$ cat src/rtl/max_pool_2x2_stream_pkg.sv
// Shared definitions for the LeNet pooling stages: pixel format,
// default layer dimensions and the signed-max helper.
package max_pool_2x2_stream_pkg;

  // Pixel format: signed Q8.8
  localparam int POOL_DW     = 16;
  localparam int Q_FRAC_BITS = 8;

  // First pooling layer (after conv1): 28x28x6
  localparam int LENET_P1_WIDTH  = 28;
  localparam int LENET_P1_HEIGHT = 28;
  localparam int LENET_P1_DEPTH  = 6;

  // Second pooling layer (after conv2): 10x10x16
  localparam int LENET_P2_WIDTH  = 10;
  localparam int LENET_P2_HEIGHT = 10;
  localparam int LENET_P2_DEPTH  = 16;

  // Signed two's-complement max; on a tie the operands are equal anyway
  function automatic logic [POOL_DW-1:0] smax(input logic [POOL_DW-1:0] a,
                                              input logic [POOL_DW-1:0] b);
    return ($signed(a) >= $signed(b)) ? a : b;
  endfunction

endpackage

$ cat src/rtl/pool_line_buffer.sv
// Single-port register array holding one row of horizontal pair maxima.
// Writes are synchronous; the read port is combinational on the same address.
module pool_line_buffer #(
  parameter int ENTRIES = 14,
  parameter int DW      = 16,
  parameter int AW      = (ENTRIES > 1) ? $clog2(ENTRIES) : 1
) (
  input  logic          clk_i,
  input  logic          we_i,
  input  logic [AW-1:0] addr_i,
  input  logic [DW-1:0] wdata_i,
  output logic [DW-1:0] rdata_o
);

  logic [DW-1:0] mem_q [ENTRIES];

  // Storage write; contents need no reset
  always_ff @(posedge clk_i) begin
    if (we_i) mem_q[addr_i] <= wdata_i;
  end

  assign rdata_o = mem_q[addr_i];

endmodule

$ cat src/rtl/max_pool_2x2_stream.sv
// Streaming 2x2 stride-2 max pool over channel-major raster pixels.
// Even rows fold each column pair into the line buffer; odd rows combine the
// pair with the stored maximum and emit one pooled pixel per window.
module max_pool_2x2_stream
  import max_pool_2x2_stream_pkg::*;
#(
  parameter int WIDTH  = LENET_P1_WIDTH,
  parameter int HEIGHT = LENET_P1_HEIGHT,
  parameter int DEPTH  = LENET_P1_DEPTH,
  parameter int DW     = POOL_DW          // smax is defined at POOL_DW
) (
  input  logic          clk,
  input  logic          rst,
  input  logic          in_valid,
  output logic          in_ready,
  input  logic [DW-1:0] in_data,
  output logic          out_valid,
  input  logic          out_ready,
  output logic [DW-1:0] out_data,
  output logic          out_last,
  output logic          frame_done
);

  localparam int CW   = (WIDTH  > 1) ? $clog2(WIDTH)  : 1;
  localparam int RW   = (HEIGHT > 1) ? $clog2(HEIGHT) : 1;
  localparam int DCW  = (DEPTH  > 1) ? $clog2(DEPTH)  : 1;
  localparam int LB_N = WIDTH / 2;
  localparam int AW   = (LB_N > 1) ? $clog2(LB_N) : 1;

  localparam logic [CW-1:0]  COL_LAST = CW'(WIDTH - 1);
  localparam logic [RW-1:0]  ROW_LAST = RW'(HEIGHT - 1);
  localparam logic [DCW-1:0] CH_LAST  = DCW'(DEPTH - 1);

  logic [CW-1:0]  col_q, col_d;
  logic [RW-1:0]  row_q, row_d;
  logic [DCW-1:0] ch_q, ch_d;
  logic [DW-1:0]  pair_q, pair_d;
  logic           out_valid_q, out_valid_d;
  logic [DW-1:0]  out_data_q, out_data_d;
  logic           out_last_q, out_last_d;
  logic           frame_done_q, frame_done_d;

  logic           in_fire, out_fire, odd_col, odd_row, win_done, lb_we;
  logic [AW-1:0]  lb_addr;
  logic [DW-1:0]  lb_rdata, pair_max;

  assign in_ready = !out_valid_q || out_ready;
  assign in_fire  = in_valid && in_ready;
  assign out_fire = out_valid_q && out_ready;
  assign odd_col  = col_q[0];
  assign odd_row  = row_q[0];
  assign pair_max = smax(pair_q, in_data);
  assign lb_we    = in_fire && odd_col && !odd_row;
  assign lb_addr  = AW'(col_q >> 1);
  // in_fire already implies the output register is free or draining,
  // so a completed window never overwrites a stalled result
  assign win_done = in_fire && odd_col && odd_row;

  pool_line_buffer #(
    .ENTRIES (LB_N),
    .DW      (DW),
    .AW      (AW)
  ) u_line_buffer (
    .clk_i   (clk),
    .we_i    (lb_we),
    .addr_i  (lb_addr),
    .wdata_i (pair_max),
    .rdata_o (lb_rdata)
  );

  // Raster position counters: col, then row, then channel
  always_comb begin
    col_d = col_q;
    row_d = row_q;
    ch_d  = ch_q;
    if (in_fire) begin
      if (col_q == COL_LAST) begin
        col_d = '0;
        if (row_q == ROW_LAST) begin
          row_d = '0;
          ch_d  = (ch_q == CH_LAST) ? '0 : ch_q + DCW'(1);
        end else begin
          row_d = row_q + RW'(1);
        end
      end else begin
        col_d = col_q + CW'(1);
      end
    end
  end

  // Pair capture, window completion and output register next state
  always_comb begin
    pair_d       = pair_q;
    out_valid_d  = out_valid_q;
    out_data_d   = out_data_q;
    out_last_d   = out_last_q;
    frame_done_d = out_fire && out_last_q;
    if (in_fire && !odd_col) pair_d = in_data;
    if (out_fire) out_valid_d = 1'b0;
    if (win_done) begin
      out_valid_d = 1'b1;
      out_data_d  = smax(pair_max, lb_rdata);
      out_last_d  = (row_q == ROW_LAST) && (col_q == COL_LAST) && (ch_q == CH_LAST);
    end
  end

  // State registers with synchronous reset
  always_ff @(posedge clk) begin
    if (rst) begin
      col_q        <= '0;
      row_q        <= '0;
      ch_q         <= '0;
      pair_q       <= '0;
      out_valid_q  <= 1'b0;
      out_data_q   <= '0;
      out_last_q   <= 1'b0;
      frame_done_q <= 1'b0;
    end else begin
      col_q        <= col_d;
      row_q        <= row_d;
      ch_q         <= ch_d;
      pair_q       <= pair_d;
      out_valid_q  <= out_valid_d;
      out_data_q   <= out_data_d;
      out_last_q   <= out_last_d;
      frame_done_q <= frame_done_d;
    end
  end

  assign out_valid  = out_valid_q;
  assign out_data   = out_data_q;
  assign out_last   = out_last_q;
  assign frame_done = frame_done_q;

endmodule

$ cat config.mk
export PLATFORM = asap7
export DESIGN_NAME = max_pool_2x2_stream
export DESIGN_NICKNAME = d
export VERILOG_FILES = /design/src/rtl/max_pool_2x2_stream_pkg.sv /design/src/rtl/pool_line_buffer.sv /design/src/rtl/max_pool_2x2_stream.sv
export SDC_FILE = /design/constraint.sdc
export NUM_CORES = 1
export LEC_CHECK = 0
export ABC_AREA = 1
export BUFFER_PORTS_ARGS = -buffer_cell BUFx2_ASAP7_75t_R
export CELL_PAD_IN_SITES_DETAIL_PLACEMENT = 1
export CELL_PAD_IN_SITES_GLOBAL_PLACEMENT = 1
export CORE_UTILIZATION = 54
export CORNER = TC
export DETAILED_ROUTE_END_ITERATION = 7
export PLACE_DENSITY_LB_ADDON = 0.1
export SYNTH_ARGS = -nofsm -noshare
export SYNTH_HDL_FRONTEND = slang
export SYNTH_SLANG_ARGS = --single-unit
$ cat constraint.sdc
# times in ps, capacitances in fF
create_clock -name clk -period 1590 [get_ports clk]
set_input_delay 318 -clock clk [delete_from_list [all_inputs] [get_ports clk]]
set_output_delay 318 -clock clk [all_outputs]
set_load 2 [all_outputs]
==> summary.txt, run 1 <==
Run status
  • Status: completed

Setup path
  • CP Launch Type: input port
  • Crit path DAT: 901 ps
  • Critical Path RT: 1667 ps
  • CP Capture Type: flop
  • CP max stage cell: NAND2x1
  • Critical-path maximum fanout: 17
  • CP bufs+invs: 2
  • Critical path's largest stage delay: 95 ps
  • WS Path Type: input port to flop
  • CP cell instances: BUFx2 -> XOR2x1 -> NAND2x1 -> NOR2x2 -> NAND2x2 -> AOI21x1 -> OAI21x1 -> BUFx3 -> NAND2x1 -> NAND2x1 -> NOR2x1 -> OAI21x1 -> OAI21x1 -> OAI21x1 -> AOI21x1 -> AOI21x1 -> NAND2x1 -> AOI21x1
  • Top Family by Delay on Critical Path: simple AND/OR/NAND/NOR gates

CTS
  • TritonCTS sink count: 276
  • Clk slew on worst S/H paths: 15 ps
  • Root buf cell: BUFx4
  • Cts hold-fix bufs: 0
  • Clock Tree Buf Depth: 3
  • TritonCTS clock tree: done
  • H-tree level count: 2
  • Post-cts sizing count: 0
  • CTS buffer count: 36
  • Clock Latency Late Sink: 99 ps
  • Post-CTS setup buffer count: 0

STA
  • Worst-Margin Slew: 249 ps
  • Part of the cycle the worst path needs: 51.8%
  • Endpoints failing hold: 0
  • Clock Skew: 7.48 ps
  • Max-slew violation count: 0
  • Fmax achieved: 1.21 GHz
  • Setup violators final: 0
  • Setup TNS: 0 ps
  • WHS: 62.9 ps
  • Tmin final: 824 ps
  • Final setup margin: 766 ps
  • RSZ-0062 raised after global routing: no
  • Rel. slew slack: 22.3%

Synthesis
  • Warnings, synthesis: 1
  • Post-synth net total: 1772
  • Cell Area, Synth: 215 µm²
  • Synth unique cells: 31
  • Seq/Total Area, Yosys: 37.4%
  • #FFs+latches synth: 276
  • Cell count after synthesis: 1752
  • Post-Syn Area per Cell: 0.123 µm²

Die
  • Num ports: 40
  • Initial Util: 54.8%
  • Area of the die: 482 µm²
  • Die X: 22.0 µm
  • Die Y: 22.0 µm
  • Total core area: 393 µm²
  • # rows: 73

Detailed routing
  • Routed wire length: 5.04 mm
  • Via density: 7.81
  • Pre-Repair DR Iteration Count: 4
  • Routed Antenna Nets: 0
  • Routed length per instance: 2.67 µm
  • Initial DRC count: 212
  • Via count: 14700
  • Remaining DRCs: 0

Pwr
  • Design Power: 0.000545 W
  • Leak: 211 nW
  • Worst vdd ir: 708 µV
  • Power per cell area: 2450 mW/mm²

Finish
  • Layout fillers: 2790
  • # nets final: 1738
  • Most common cell after layout, fill and taps aside: DFFHQNx1
  • Commonest cells after routing, fill and taps aside: DFFHQNx1 (274), AOI21x1 (257), AO21x1 (256)
  • Inserted Diodes: 0
  • Area growth from synthesis to layout: 3.44%
  • Share of cells above drive strength 1: 24.3%

Place
  • Port Buffers: 39
  • Final HPWL DP: 3.29 mm
  • Final GP Congestion: 0.571
  • Dpl ws: 676 ps

Global route
  • GRT Total Usage: 12.7%
  • Grt ovf: 0
  • Global-route wire length before repair: 7.69 mm
  • Vias in the first global route: 13800
  • Largest net degree at the start of global routing: 75

Min path
  • HP Class: flop to flop

Flow run
  • Max-cap violations: 0
layout make-up:
type                       count  area [µm²]  share of cell area, %
clock buffer                  61        8.72                   3.92
clock inverter                 1      0.0729                 0.0328
inverter                     158        6.98                   3.14
multi-input combinational   1194         118                   53.0
sequential                   276        80.5                   36.2
tap                          146        4.26                   1.91
timing repair buffer          52        3.98                   1.79
cells by family after synthesis:
logic type | Yosys count | synth area share [%]
AO/OA/AOI/OAI | 652 | 31.6
AND/OR/NAND/NOR | 521 | 21.8
buffers and inverters | 282 | 7.73
flip-flops | 276 | 37.4
XOR/XNOR | 17 | 1.29
adder cells (fa/ha/maj) | 4 | 0.244
report_power, final:
| part | switching [W] | internal (W) | leakage [nW] |
|---|---|---|---|
| logic | 0.0000877 | 0.0000473 | 140 |
| registers | 0.00000763 | 0.000226 | 59.8 |
| clock network | 0.0000754 | 0.000101 | 11.4 |
| total | 0.000171 | 0.000374 | 211 |
cell usage after synthesis:
cell	number	area share, %
BUFx2	111	3.8
AOI211x1	1	0.081
NAND2x2	13	0.88
AND3x1	28	1.1
BUFx3	7	0.28
NAND3x1	2	0.15
XNOR2x2	2	0.15
NOR2x2	3	0.20
MAJx2	4	0.24
OAI22x1	1	0.068
AND4x1	3	0.14
OR3x1	10	0.41
AOI21x1	257	14
OA211x2	20	1.1
XOR2x2	12	0.89
AOI22x1	1	0.068
AND5x1	2	0.11
INVx2	2	0.054
NAND2x1	163	6.6
DFFHQNx1	276	37
AND2x2	189	7.7
BUFx12f	1	0.12
XOR2x1	3	0.24
AOI221x1	1	0.095
AO21x1	256	10
OA21x2	60	2.8
INVx1	156	3.2
OAI21x1	55	3.0
BUFx6f	5	0.34
NOR2x1	107	4.4
AND2x4	1	0.068
state kept, by name, summed over array words and instances (netlist names), named ones only:
name                 count
u_line_buffer.mem_q    224
out_data                16
pair_q                  16
col_q                    5
row_q                    5
ch_q                     3
frame_done               1
out_last                 1
out_valid                1
worst paths after layout:
kind	end	cells after the start	start	slack, ps
min reg2reg	row_q[1]$_SDFFE_PP0P_	1	row_q[1]$_SDFFE_PP0P_	63
max	out_data[2]$_SDFFE_PP0P_	18	in_data[9]	766
max reg2reg	out_data[0]$_SDFFE_PP0P_	19	flop	860
min	row_q[1]$_SDFFE_PP0P_	1	row_q[1]$_SDFFE_PP0P_	63
layer usage:
metal | track usage, % | up-vias | wire length [µm]
M7 | 0 | - | 0
M6 | 0 | 0 | 1
M5 | 2.42 | 3 | 96
M4 | 1.96 | 72 | 355
M3 | 26.8 | 606 | 2540
M2 | 30.3 | 8399 | 2050
M1 | - | 5659 | -
per-stage QoR:
stage,std cells,utilization [%],area (µm²)
final,1888,56.7,223
after global routing,1888,56.7,223
after CTS,1888,56.7,223
after detailed placement,1826,54.4,214
after global placement,1826,54.4,214
after floorplan,1752,-,215
(Power assumes the default switching activity.)
==> run 2: changes to the inputs <==
--- a/config.mk
+++ b/config.mk
@@ -9,7 +9,7 @@
 export BUFFER_PORTS_ARGS = -buffer_cell BUFx2_ASAP7_75t_R
 export CELL_PAD_IN_SITES_DETAIL_PLACEMENT = 1
 export CELL_PAD_IN_SITES_GLOBAL_PLACEMENT = 1
-export CORE_UTILIZATION = 54
+export CORE_UTILIZATION = 45
 export CORNER = TC
 export DETAILED_ROUTE_END_ITERATION = 7
 export PLACE_DENSITY_LB_ADDON = 0.1
==> constraint.sdc (replaced) <==
# times in ps, capacitances in fF
create_clock -name clk -period 730 [get_ports clk]
set_input_delay 146 -clock clk [delete_from_list [all_inputs] [get_ports clk]]
set_output_delay 146 -clock clk [all_outputs]
set_load 2 [all_outputs]
==> run 2 against run 1 <==
Global-route usage down 1.7 points; combinational power up 120%; flip-flop and latch count unchanged; power up 110%; non-clock buffer count up 10; highest routed layer is now M5; die area up 18%; sequential share of layout area about the same.
==> summary.txt, run 2 (synthesized netlist as in run 1, its figures left out) <==
STA
  • Worst-Margin Slew: 229 ps (was 249 ps)
  • Setup TNS: 0 ps (unchanged)
  • Tmin final: 587 ps
  • Max-slew violation count: 0 (unchanged)
  • Clock Skew: 8.93 ps (was 7.48 ps)
  • Endpoints failing hold: 0 (unchanged)
  • Setup violators final: 0 (unchanged)
  • Rel. slew slack: 28.6% (was 22.3%)
  • Fmax achieved: 1.70 GHz
  • WHS: 61.7 ps (was 62.9 ps)
  • Part of the cycle the worst path needs: 80.4%
  • RSZ-0062 raised after global routing: no (unchanged)

Detailed routing
  • Via count: 14600 (was 14700)
  • Remaining DRCs: 0 (unchanged)
  • Via density: 7.80 (was 7.81)
  • Routed Antenna Nets: 0 (unchanged)
  • Routed wire length: 5.17 mm (was 5.04 mm)
  • Initial DRC count: 184 (was 212)
  • Routed length per instance: 2.76 µm (was 2.67 µm)
  • Pre-Repair DR Iteration Count: 4 (unchanged)

Min path
  • Min-Delay Startpoint: row_q[1]$_SDFFE_PP0P_ (unchanged)
  • HP Class: flop to flop (unchanged)
  • Hold EP: row_q[1]$_SDFFE_PP0P_ (unchanged)
  • Hold depth: 1 (unchanged)

Finish
  • Number of flip-flops in the largest register: 224 (unchanged)
  • # nets final: 1729 (was 1738)
  • Area growth from synthesis to layout: 3.36% (was 3.44%)
  • Inserted Diodes: 0 (unchanged)
  • Most flops, register: u_line_buffer.mem_q (unchanged)
  • Share of cells above drive strength 1: 23.2% (was 24.3%)
  • Most common cell after layout, fill and taps aside: DFFHQNx1 (unchanged)
  • Commonest cells after routing, fill and taps aside: DFFHQNx1 (274), AOI21x1 (257), AO21x1 (256) (unchanged)

Die
  • Die Y: 23.9 µm (was 22.0 µm)
  • Die X: 23.9 µm (was 22.0 µm)
  • Initial Util: 45.7% (was 54.8%)
  • # rows: 80 (was 73)
  • Num ports: 40 (unchanged)
  • Total core area: 471 µm² (was 393 µm²)
  • Area of the die: 570 µm² (was 482 µm²)

Global route
  • M2 track demand over resource: 27.0% (was 30.3%)
  • Largest net degree at the start of global routing: 81 (was 75)
  • Grt ovf: 0 (unchanged)
  • Vias in the first global route: 13500 (was 13800)
  • Routing usage on M4: 1.74% (was 1.96%)
  • GR Util M3: 23.2% (was 26.8%)
  • GRT busiest layer: M2 (unchanged)
  • Global-route wire length before repair: 7.79 mm (was 7.69 mm)
  • GRT Total Usage: 11.0% (was 12.7%)

Setup path
  • Critical-path maximum fanout: 46 (was 17)
  • CP Capture Type: flop (unchanged)
  • Critical Path RT: 808 ps (was 1667 ps)
  • R2R Setup Slk: 143 ps (was 860 ps)
  • WS Path Type: flop to flop (was input port to flop)
  • CP Launch Type: flop (was input port)
  • Worst R2R End: out_data[6]$_SDFFE_PP0P_ (was out_data[0]$_SDFFE_PP0P_)
  • Crit path DAT: 664 ps (was 901 ps)
  • R2R depth: 18 (was 19)

Pwr
  • Design Power: 0.00117 W (was 0.000545 W)
  • Power per cell area: 5240 mW/mm² (was 2450 mW/mm²)
  • Worst vdd ir: 3480 µV (was 708 µV)
  • Leak: 213 nW (was 211 nW)

CTS
  • Clock Latency Late Sink: 87 ps (was 99 ps)
  • TritonCTS sink count: 276 (unchanged)
  • Post-cts sizing count: 0 (unchanged)
  • Root buf cell: BUFx8 (was BUFx4)
  • Clock Tree Buf Depth: 3 (unchanged)
  • CTS buffer count: 17 (was 36)
  • Clk slew on worst S/H paths: 17 ps (was 15 ps)
  • H-tree level count: 1 (was 2)
  • Cts hold-fix bufs: 0 (unchanged)
  • Post-CTS setup buffer count: 0 (unchanged)
  • TritonCTS clock tree: done (unchanged)

Flow run
  • Max-cap violations: 0 (unchanged)

Run status
  • Status: completed (unchanged)

Place
  • Port Buffers: 39 (unchanged)
  • Final GP Congestion: 0.594 (was 0.571)
  • Final HPWL DP: 3.42 mm (was 3.29 mm)
==> run 2: cell types whose count changed in the layout (fill, tap and decap cells not counted), sizes merged <==
cell  before  now
BUF      113   88
INV      159  158
==> run 2: report_power, final <==
part / switching [W] / total [W] / internal (W)
logic: 0.000191 / 0.000298 / 0.000106
registers: 0.0000168 / 0.000508 / 0.000491
clock network: 0.000159 / 0.000361 / 0.000201
total: 0.000367 / 0.00117 / 0.000799
==> run 2: cell type report <==
| cell class | count | area, µm² |
|---|---|---|
| sequential | 276 | 80.5 |
| fill | 3088 | 249 |
| timing repair buffer | 62 | 5.21 |
| tap | 160 | 4.67 |
| multi-input combinational | 1194 | 118 |
| clock buffer | 26 | 6.98 |
| inverter | 158 | 6.98 |
==> run 2: worst max path at each step <==
| stage | startpoint | endpoint | slack [ps] | cells past startpoint |
|---|---|---|---|---|
| finish | flop | out_data[6]$_SDFFE_PP0P_ | 143 | 18 |
| global route | flop | out_data[6]$_SDFFE_PP0P_ | 121 | 18 |
| CTS | flop | out_data[0]$_SDFFE_PP0P_ | 150 | 18 |
| detailed placement | in_data[13] | out_data[13]$_SDFFE_PP0P_ | 74 | 19 |
| global placement | in_data[13] | out_data[5]$_SDFFE_PP0P_ | 79 | 19 |
| floorplan | in_data[12] | out_data[10]$_SDFFE_PP0P_ | 168 | 20 |
==> run 2: metal layers <==
layer  up-vias  wire, µm
M1        5621         -
M5           0        52
M4          37       349
M2        8409      2190
M6           0         0
M7           -         0
M3         557      2580
==> run 2: per-stage QoR <==
step / cell area, µm² / instances / setup slack [ps] / util (%)
5_1_grt: 222 / 1876 / 121 / 47.2
3_3_place_gp: 215 / 1850 / 79.3 / 45.7
2_1_floorplan: 215 / 1752 / 168 / -
3_5_place_dp: 215 / 1850 / 74.4 / 45.7
4_1_cts: 222 / 1876 / 150 / 47.2
6_report: 222 / 1876 / 143 / 47.2
==> run 2: critical path: stages, from the launching register on <==
cell and delay [ps]:
DFFHQNx2 69, INVx2 46, BUFx10 49, AO21x1 26, AO21x1 16, AND3x1 35, NOR2x1 22, NOR2x1 29
INVx1 23, AOI21x1 18, NOR2x1 16, NOR2x1 14, NAND2x1 13, NOR2x1 18, OAI21x1 18, AOI21x1 78
AOI21x1 26, NAND2x1 20, AOI21x1 11
==> run 3: changes to the inputs <==
--- a/config.mk
+++ b/config.mk
@@ -9,7 +9,7 @@
 export BUFFER_PORTS_ARGS = -buffer_cell BUFx2_ASAP7_75t_R
 export CELL_PAD_IN_SITES_DETAIL_PLACEMENT = 1
 export CELL_PAD_IN_SITES_GLOBAL_PLACEMENT = 1
-export CORE_UTILIZATION = 45
+export CORE_UTILIZATION = 50
 export CORNER = TC
 export DETAILED_ROUTE_END_ITERATION = 7
 export PLACE_DENSITY_LB_ADDON = 0.1
==> constraint.sdc (replaced) <==
# times in ps, capacitances in fF
create_clock -name clk -period 600 [get_ports clk]
set_input_delay 120 -clock clk [delete_from_list [all_inputs] [get_ports clk]]
set_output_delay 120 -clock clk [all_outputs]
set_load 2 [all_outputs]
==> run 3 against run 2 <==
First-iteration DRC count up 16%; largest power group unchanged; critical path depth rose by 1; clock skew decreased by 0.49 ps; flip-flop and latch count unchanged; critical path type unchanged; die area decreased by 9.2%; sequential power increased by 22%; sequential share of layout area down 0.62 points; final cell count grew 2.8%.
==> summary.txt, run 3 (synthesized netlist as in run 1, its figures left out) <==
Run status
  • Status: completed (unchanged)

Setup path
  • WP depth: 19 (was 18)
  • Worst R2R End: out_data[10]$_SDFFE_PP0P_ (was out_data[6]$_SDFFE_PP0P_)
  • R2R Setup Slk: 56 ps (was 143 ps)
  • CP Capture Point: out_data[10]$_SDFFE_PP0P_ (was out_data[6]$_SDFFE_PP0P_)
  • Critical path's largest stage delay: 67 ps (was 78 ps)
  • CP Capture Type: flop (unchanged)
  • Crit path DAT: 628 ps (was 664 ps)
  • Critical-path maximum fanout: 28 (was 46)
  • Critical Path RT: 684 ps (was 808 ps)
  • Top Family by Delay on Critical Path: simple AND/OR/NAND/NOR gates (was compound AO/OA/AOI/OAI gates)
  • CP bufs+invs: 4 (was 3)
  • CP Launch Type: flop (unchanged)
  • Critical Path Most Common Cell: NOR2x1 (unchanged)
  • R2R depth: 19 (was 18)
  • CP cell instances: INVx3 -> BUFx6f -> AO21x1 -> AO21x1 -> AND3x1 -> NOR2x1 -> NOR2x1 -> INVx1 -> AOI21x1 -> NOR2x1 -> NOR2x1 -> NAND2x1 -> NOR2x1 -> OAI21x1 -> AOI21x1 -> BUFx6f -> AOI21x1 -> NAND2x1 -> AOI21x1 (was INVx2 -> BUFx10 -> AO21x1 -> AO21x1 -> AND3x1 -> NOR2x1 -> NOR2x1 -> INVx1 -> AOI21x1 -> NOR2x1 -> NOR2x1 -> NAND2x1 -> NOR2x1 -> OAI21x1 -> AOI21x1 -> AOI21x1 -> NAND2x1 -> AOI21x1)
  • CP max stage cell: DFFHQNx2 (was AOI21x1)
  • WS Path Type: flop to flop (unchanged)

Min path
  • Min-Delay Startpoint: out_ready (was row_q[1]$_SDFFE_PP0P_)
  • HP Class: input port to flop (was flop to flop)

CTS
  • TritonCTS sink count: 276 (unchanged)
  • Root buf cell: BUFx4 (was BUFx8)
  • Clock Tree Buf Depth: 3 (unchanged)
  • Post-CTS setup buffer count: 0 (unchanged)
  • CTS buffer count: 36 (was 17)
  • TritonCTS clock tree: done (unchanged)
  • Clk slew on worst S/H paths: 15 ps (was 17 ps)
  • Cts hold-fix bufs: 0 (unchanged)
  • Post-cts sizing count: 0 (unchanged)
  • H-tree level count: 2 (was 1)
  • Clock Latency Late Sink: 99 ps (was 87 ps)

Pwr
  • Int Pwr: 0.000996 W (was 0.000799 W)
  • Reg power frac: 42.7% (was 43.6%)
  • Comb power frac: 25.7% (was 25.5%)
  • Leak: 218 nW (was 213 nW)
  • Clk pwr share: 31.6% (was 30.9%)
  • Sw Ratio: 31.3% (was 31.5%)
  • Worst vdd ir: 2400 µV (was 3480 µV)
  • Sw power: 0.000455 W (was 0.000367 W)
  • Power per cell area: 6410 mW/mm² (was 5240 mW/mm²)

Die
  • Num ports: 40 (unchanged)
  • # rows: 76 (was 80)
  • Die X: 22.7 µm (was 23.9 µm)
  • Area of the die: 517 µm² (was 570 µm²)
  • Total core area: 424 µm² (was 471 µm²)
  • Die Y: 22.7 µm (was 23.9 µm)
  • Initial Util: 50.7% (was 45.7%)

Global route
  • GRT Total Usage: 11.9% (was 11.0%)
  • Grt ovf: 0 (unchanged)
  • Largest net degree at the start of global routing: 81 (unchanged)
  • Vias in the first global route: 13700 (was 13500)
  • Global-route wire length before repair: 7.67 mm (was 7.79 mm)

Finish
  • Layout fillers: 2991 (was 3088)
  • Area growth from synthesis to layout: 5.15% (was 3.36%)
  • Area occupied by multi-input gates: 118 µm² (unchanged)
  • Share of cells above drive strength 1: 25.8% (was 23.2%)
  • Register area: 80.5 µm² (unchanged)
  • Most flops, register: u_line_buffer.mem_q (unchanged)
  • Inserted Diodes: 0 (unchanged)
  • Number of flip-flops in the largest register: 224 (unchanged)
  • Most common cell after layout, fill and taps aside: DFFHQNx1 (unchanged)
  • Commonest cells after routing, fill and taps aside: DFFHQNx1 (274), AOI21x1 (257), AO21x1 (256) (unchanged)
  • # nets final: 1774 (was 1729)

STA
  • RSZ-0062 raised after global routing: no (unchanged)
  • Clock Skew: 8.44 ps (was 8.93 ps)
  • Setup violators final: 0 (unchanged)
  • Tmin final: 544 ps (was 587 ps)
  • Fmax achieved: 1.84 GHz (was 1.70 GHz)
  • Setup TNS: 0 ps (unchanged)
  • Part of the cycle the worst path needs: 90.6% (was 80.4%)
  • Max-slew violation count: 0 (unchanged)
  • Rel. slew slack: 41.6% (was 28.6%)
  • Endpoints failing hold: 0 (unchanged)
  • WHS: 41.9 ps (was 61.7 ps)
  • Worst-Margin Slew: 187 ps (was 229 ps)

Detailed routing
  • Routed length per instance: 2.64 µm (was 2.76 µm)
  • Routed Antenna Nets: 0 (unchanged)
  • M4 wire length: 395 µm (was 349 µm)
  • Routed wire length: 5.09 mm (was 5.17 mm)
  • Pre-Repair DR Iteration Count: 4 (unchanged)
  • Wl on M2: 2.14 mm (was 2.19 mm)
  • Remaining DRCs: 0 (unchanged)
  • Initial DRC count: 213 (was 184)
  • M3 wire length: 2.48 mm (was 2.58 mm)
  • Via count: 14700 (was 14600)
  • Via density: 7.63 (was 7.80)

Place
  • Final GP Congestion: 0.581 (was 0.594)
  • Port Buffers: 39 (unchanged)
  • Final HPWL DP: 3.40 mm (was 3.42 mm)

Flow run
  • Max-cap violations: 0 (unchanged)
-- run 3: changes by cell type in the layout (fill, tap and decap cells not counted), sizes merged --
cell / change
BUF: +60
INV: +1
-- run 3: power by group through the flow --
stage	sequential, W	combinational (W)	clock (W)
global placement	0.000636	0.000368	0
detailed placement	0.000636	0.000371	0
floorplan	0.000633	0.000316	0
CTS	0.000620	0.000373	0.000463
global route	0.000620	0.000389	0.000484
finish	0.000619	0.000373	0.000459
-- run 3: stage by stage --
step | setup WS, ps | std cells | instance area (µm²) | power, W | utilization (%)
floorplan | 64.4 | 1752 | 215 | 0.000949 | -
global placement | 40.3 | 1868 | 218 | 0.00100 | 51.3
global route | 36.5 | 1929 | 226 | 0.00149 | 53.3
detailed placement | 32.3 | 1868 | 218 | 0.00101 | 51.3
finish | 56.1 | 1929 | 226 | 0.00145 | 53.3
CTS | 61.4 | 1929 | 226 | 0.00146 | 53.3
-- run 3: area by class of cell --
type | count | share of cell area (%)
multi-input cells | 1194 | 52.2
flip-flops and latches | 276 | 35.6
clock buffers | 60 | 3.75
repair buffers | 88 | 3.41
inverters | 158 | 3.09
well taps | 152 | 1.96
clock inverters | 1 | 0.0322
-- run 3: per-layer routing --
layer  up-vias  part of all wire, %  track usage, %
M1        5727                    -               -
M2        8359                   42            29.0
M3         569                   49            24.7
M4          67                  7.8            2.55
M5           0                  1.5            1.63
M6           0                    0               0
M7           -                    0               0
-- run 3: worst min-delay path by stage --
stage | endpoint | slack [ps] | cells after the start
4_1_cts | frame_done$_SDFF_PP0_ | 37 | 2
3_5_place_dp | row_q[1]$_SDFFE_PP0P_ | 62 | 1
2_1_floorplan | row_q[1]$_SDFFE_PP0P_ | 59 | 1
6_report | frame_done$_SDFF_PP0_ | 42 | 2
5_1_grt | frame_done$_SDFF_PP0_ | 33 | 2
3_3_place_gp | row_q[1]$_SDFFE_PP0P_ | 61 | 1
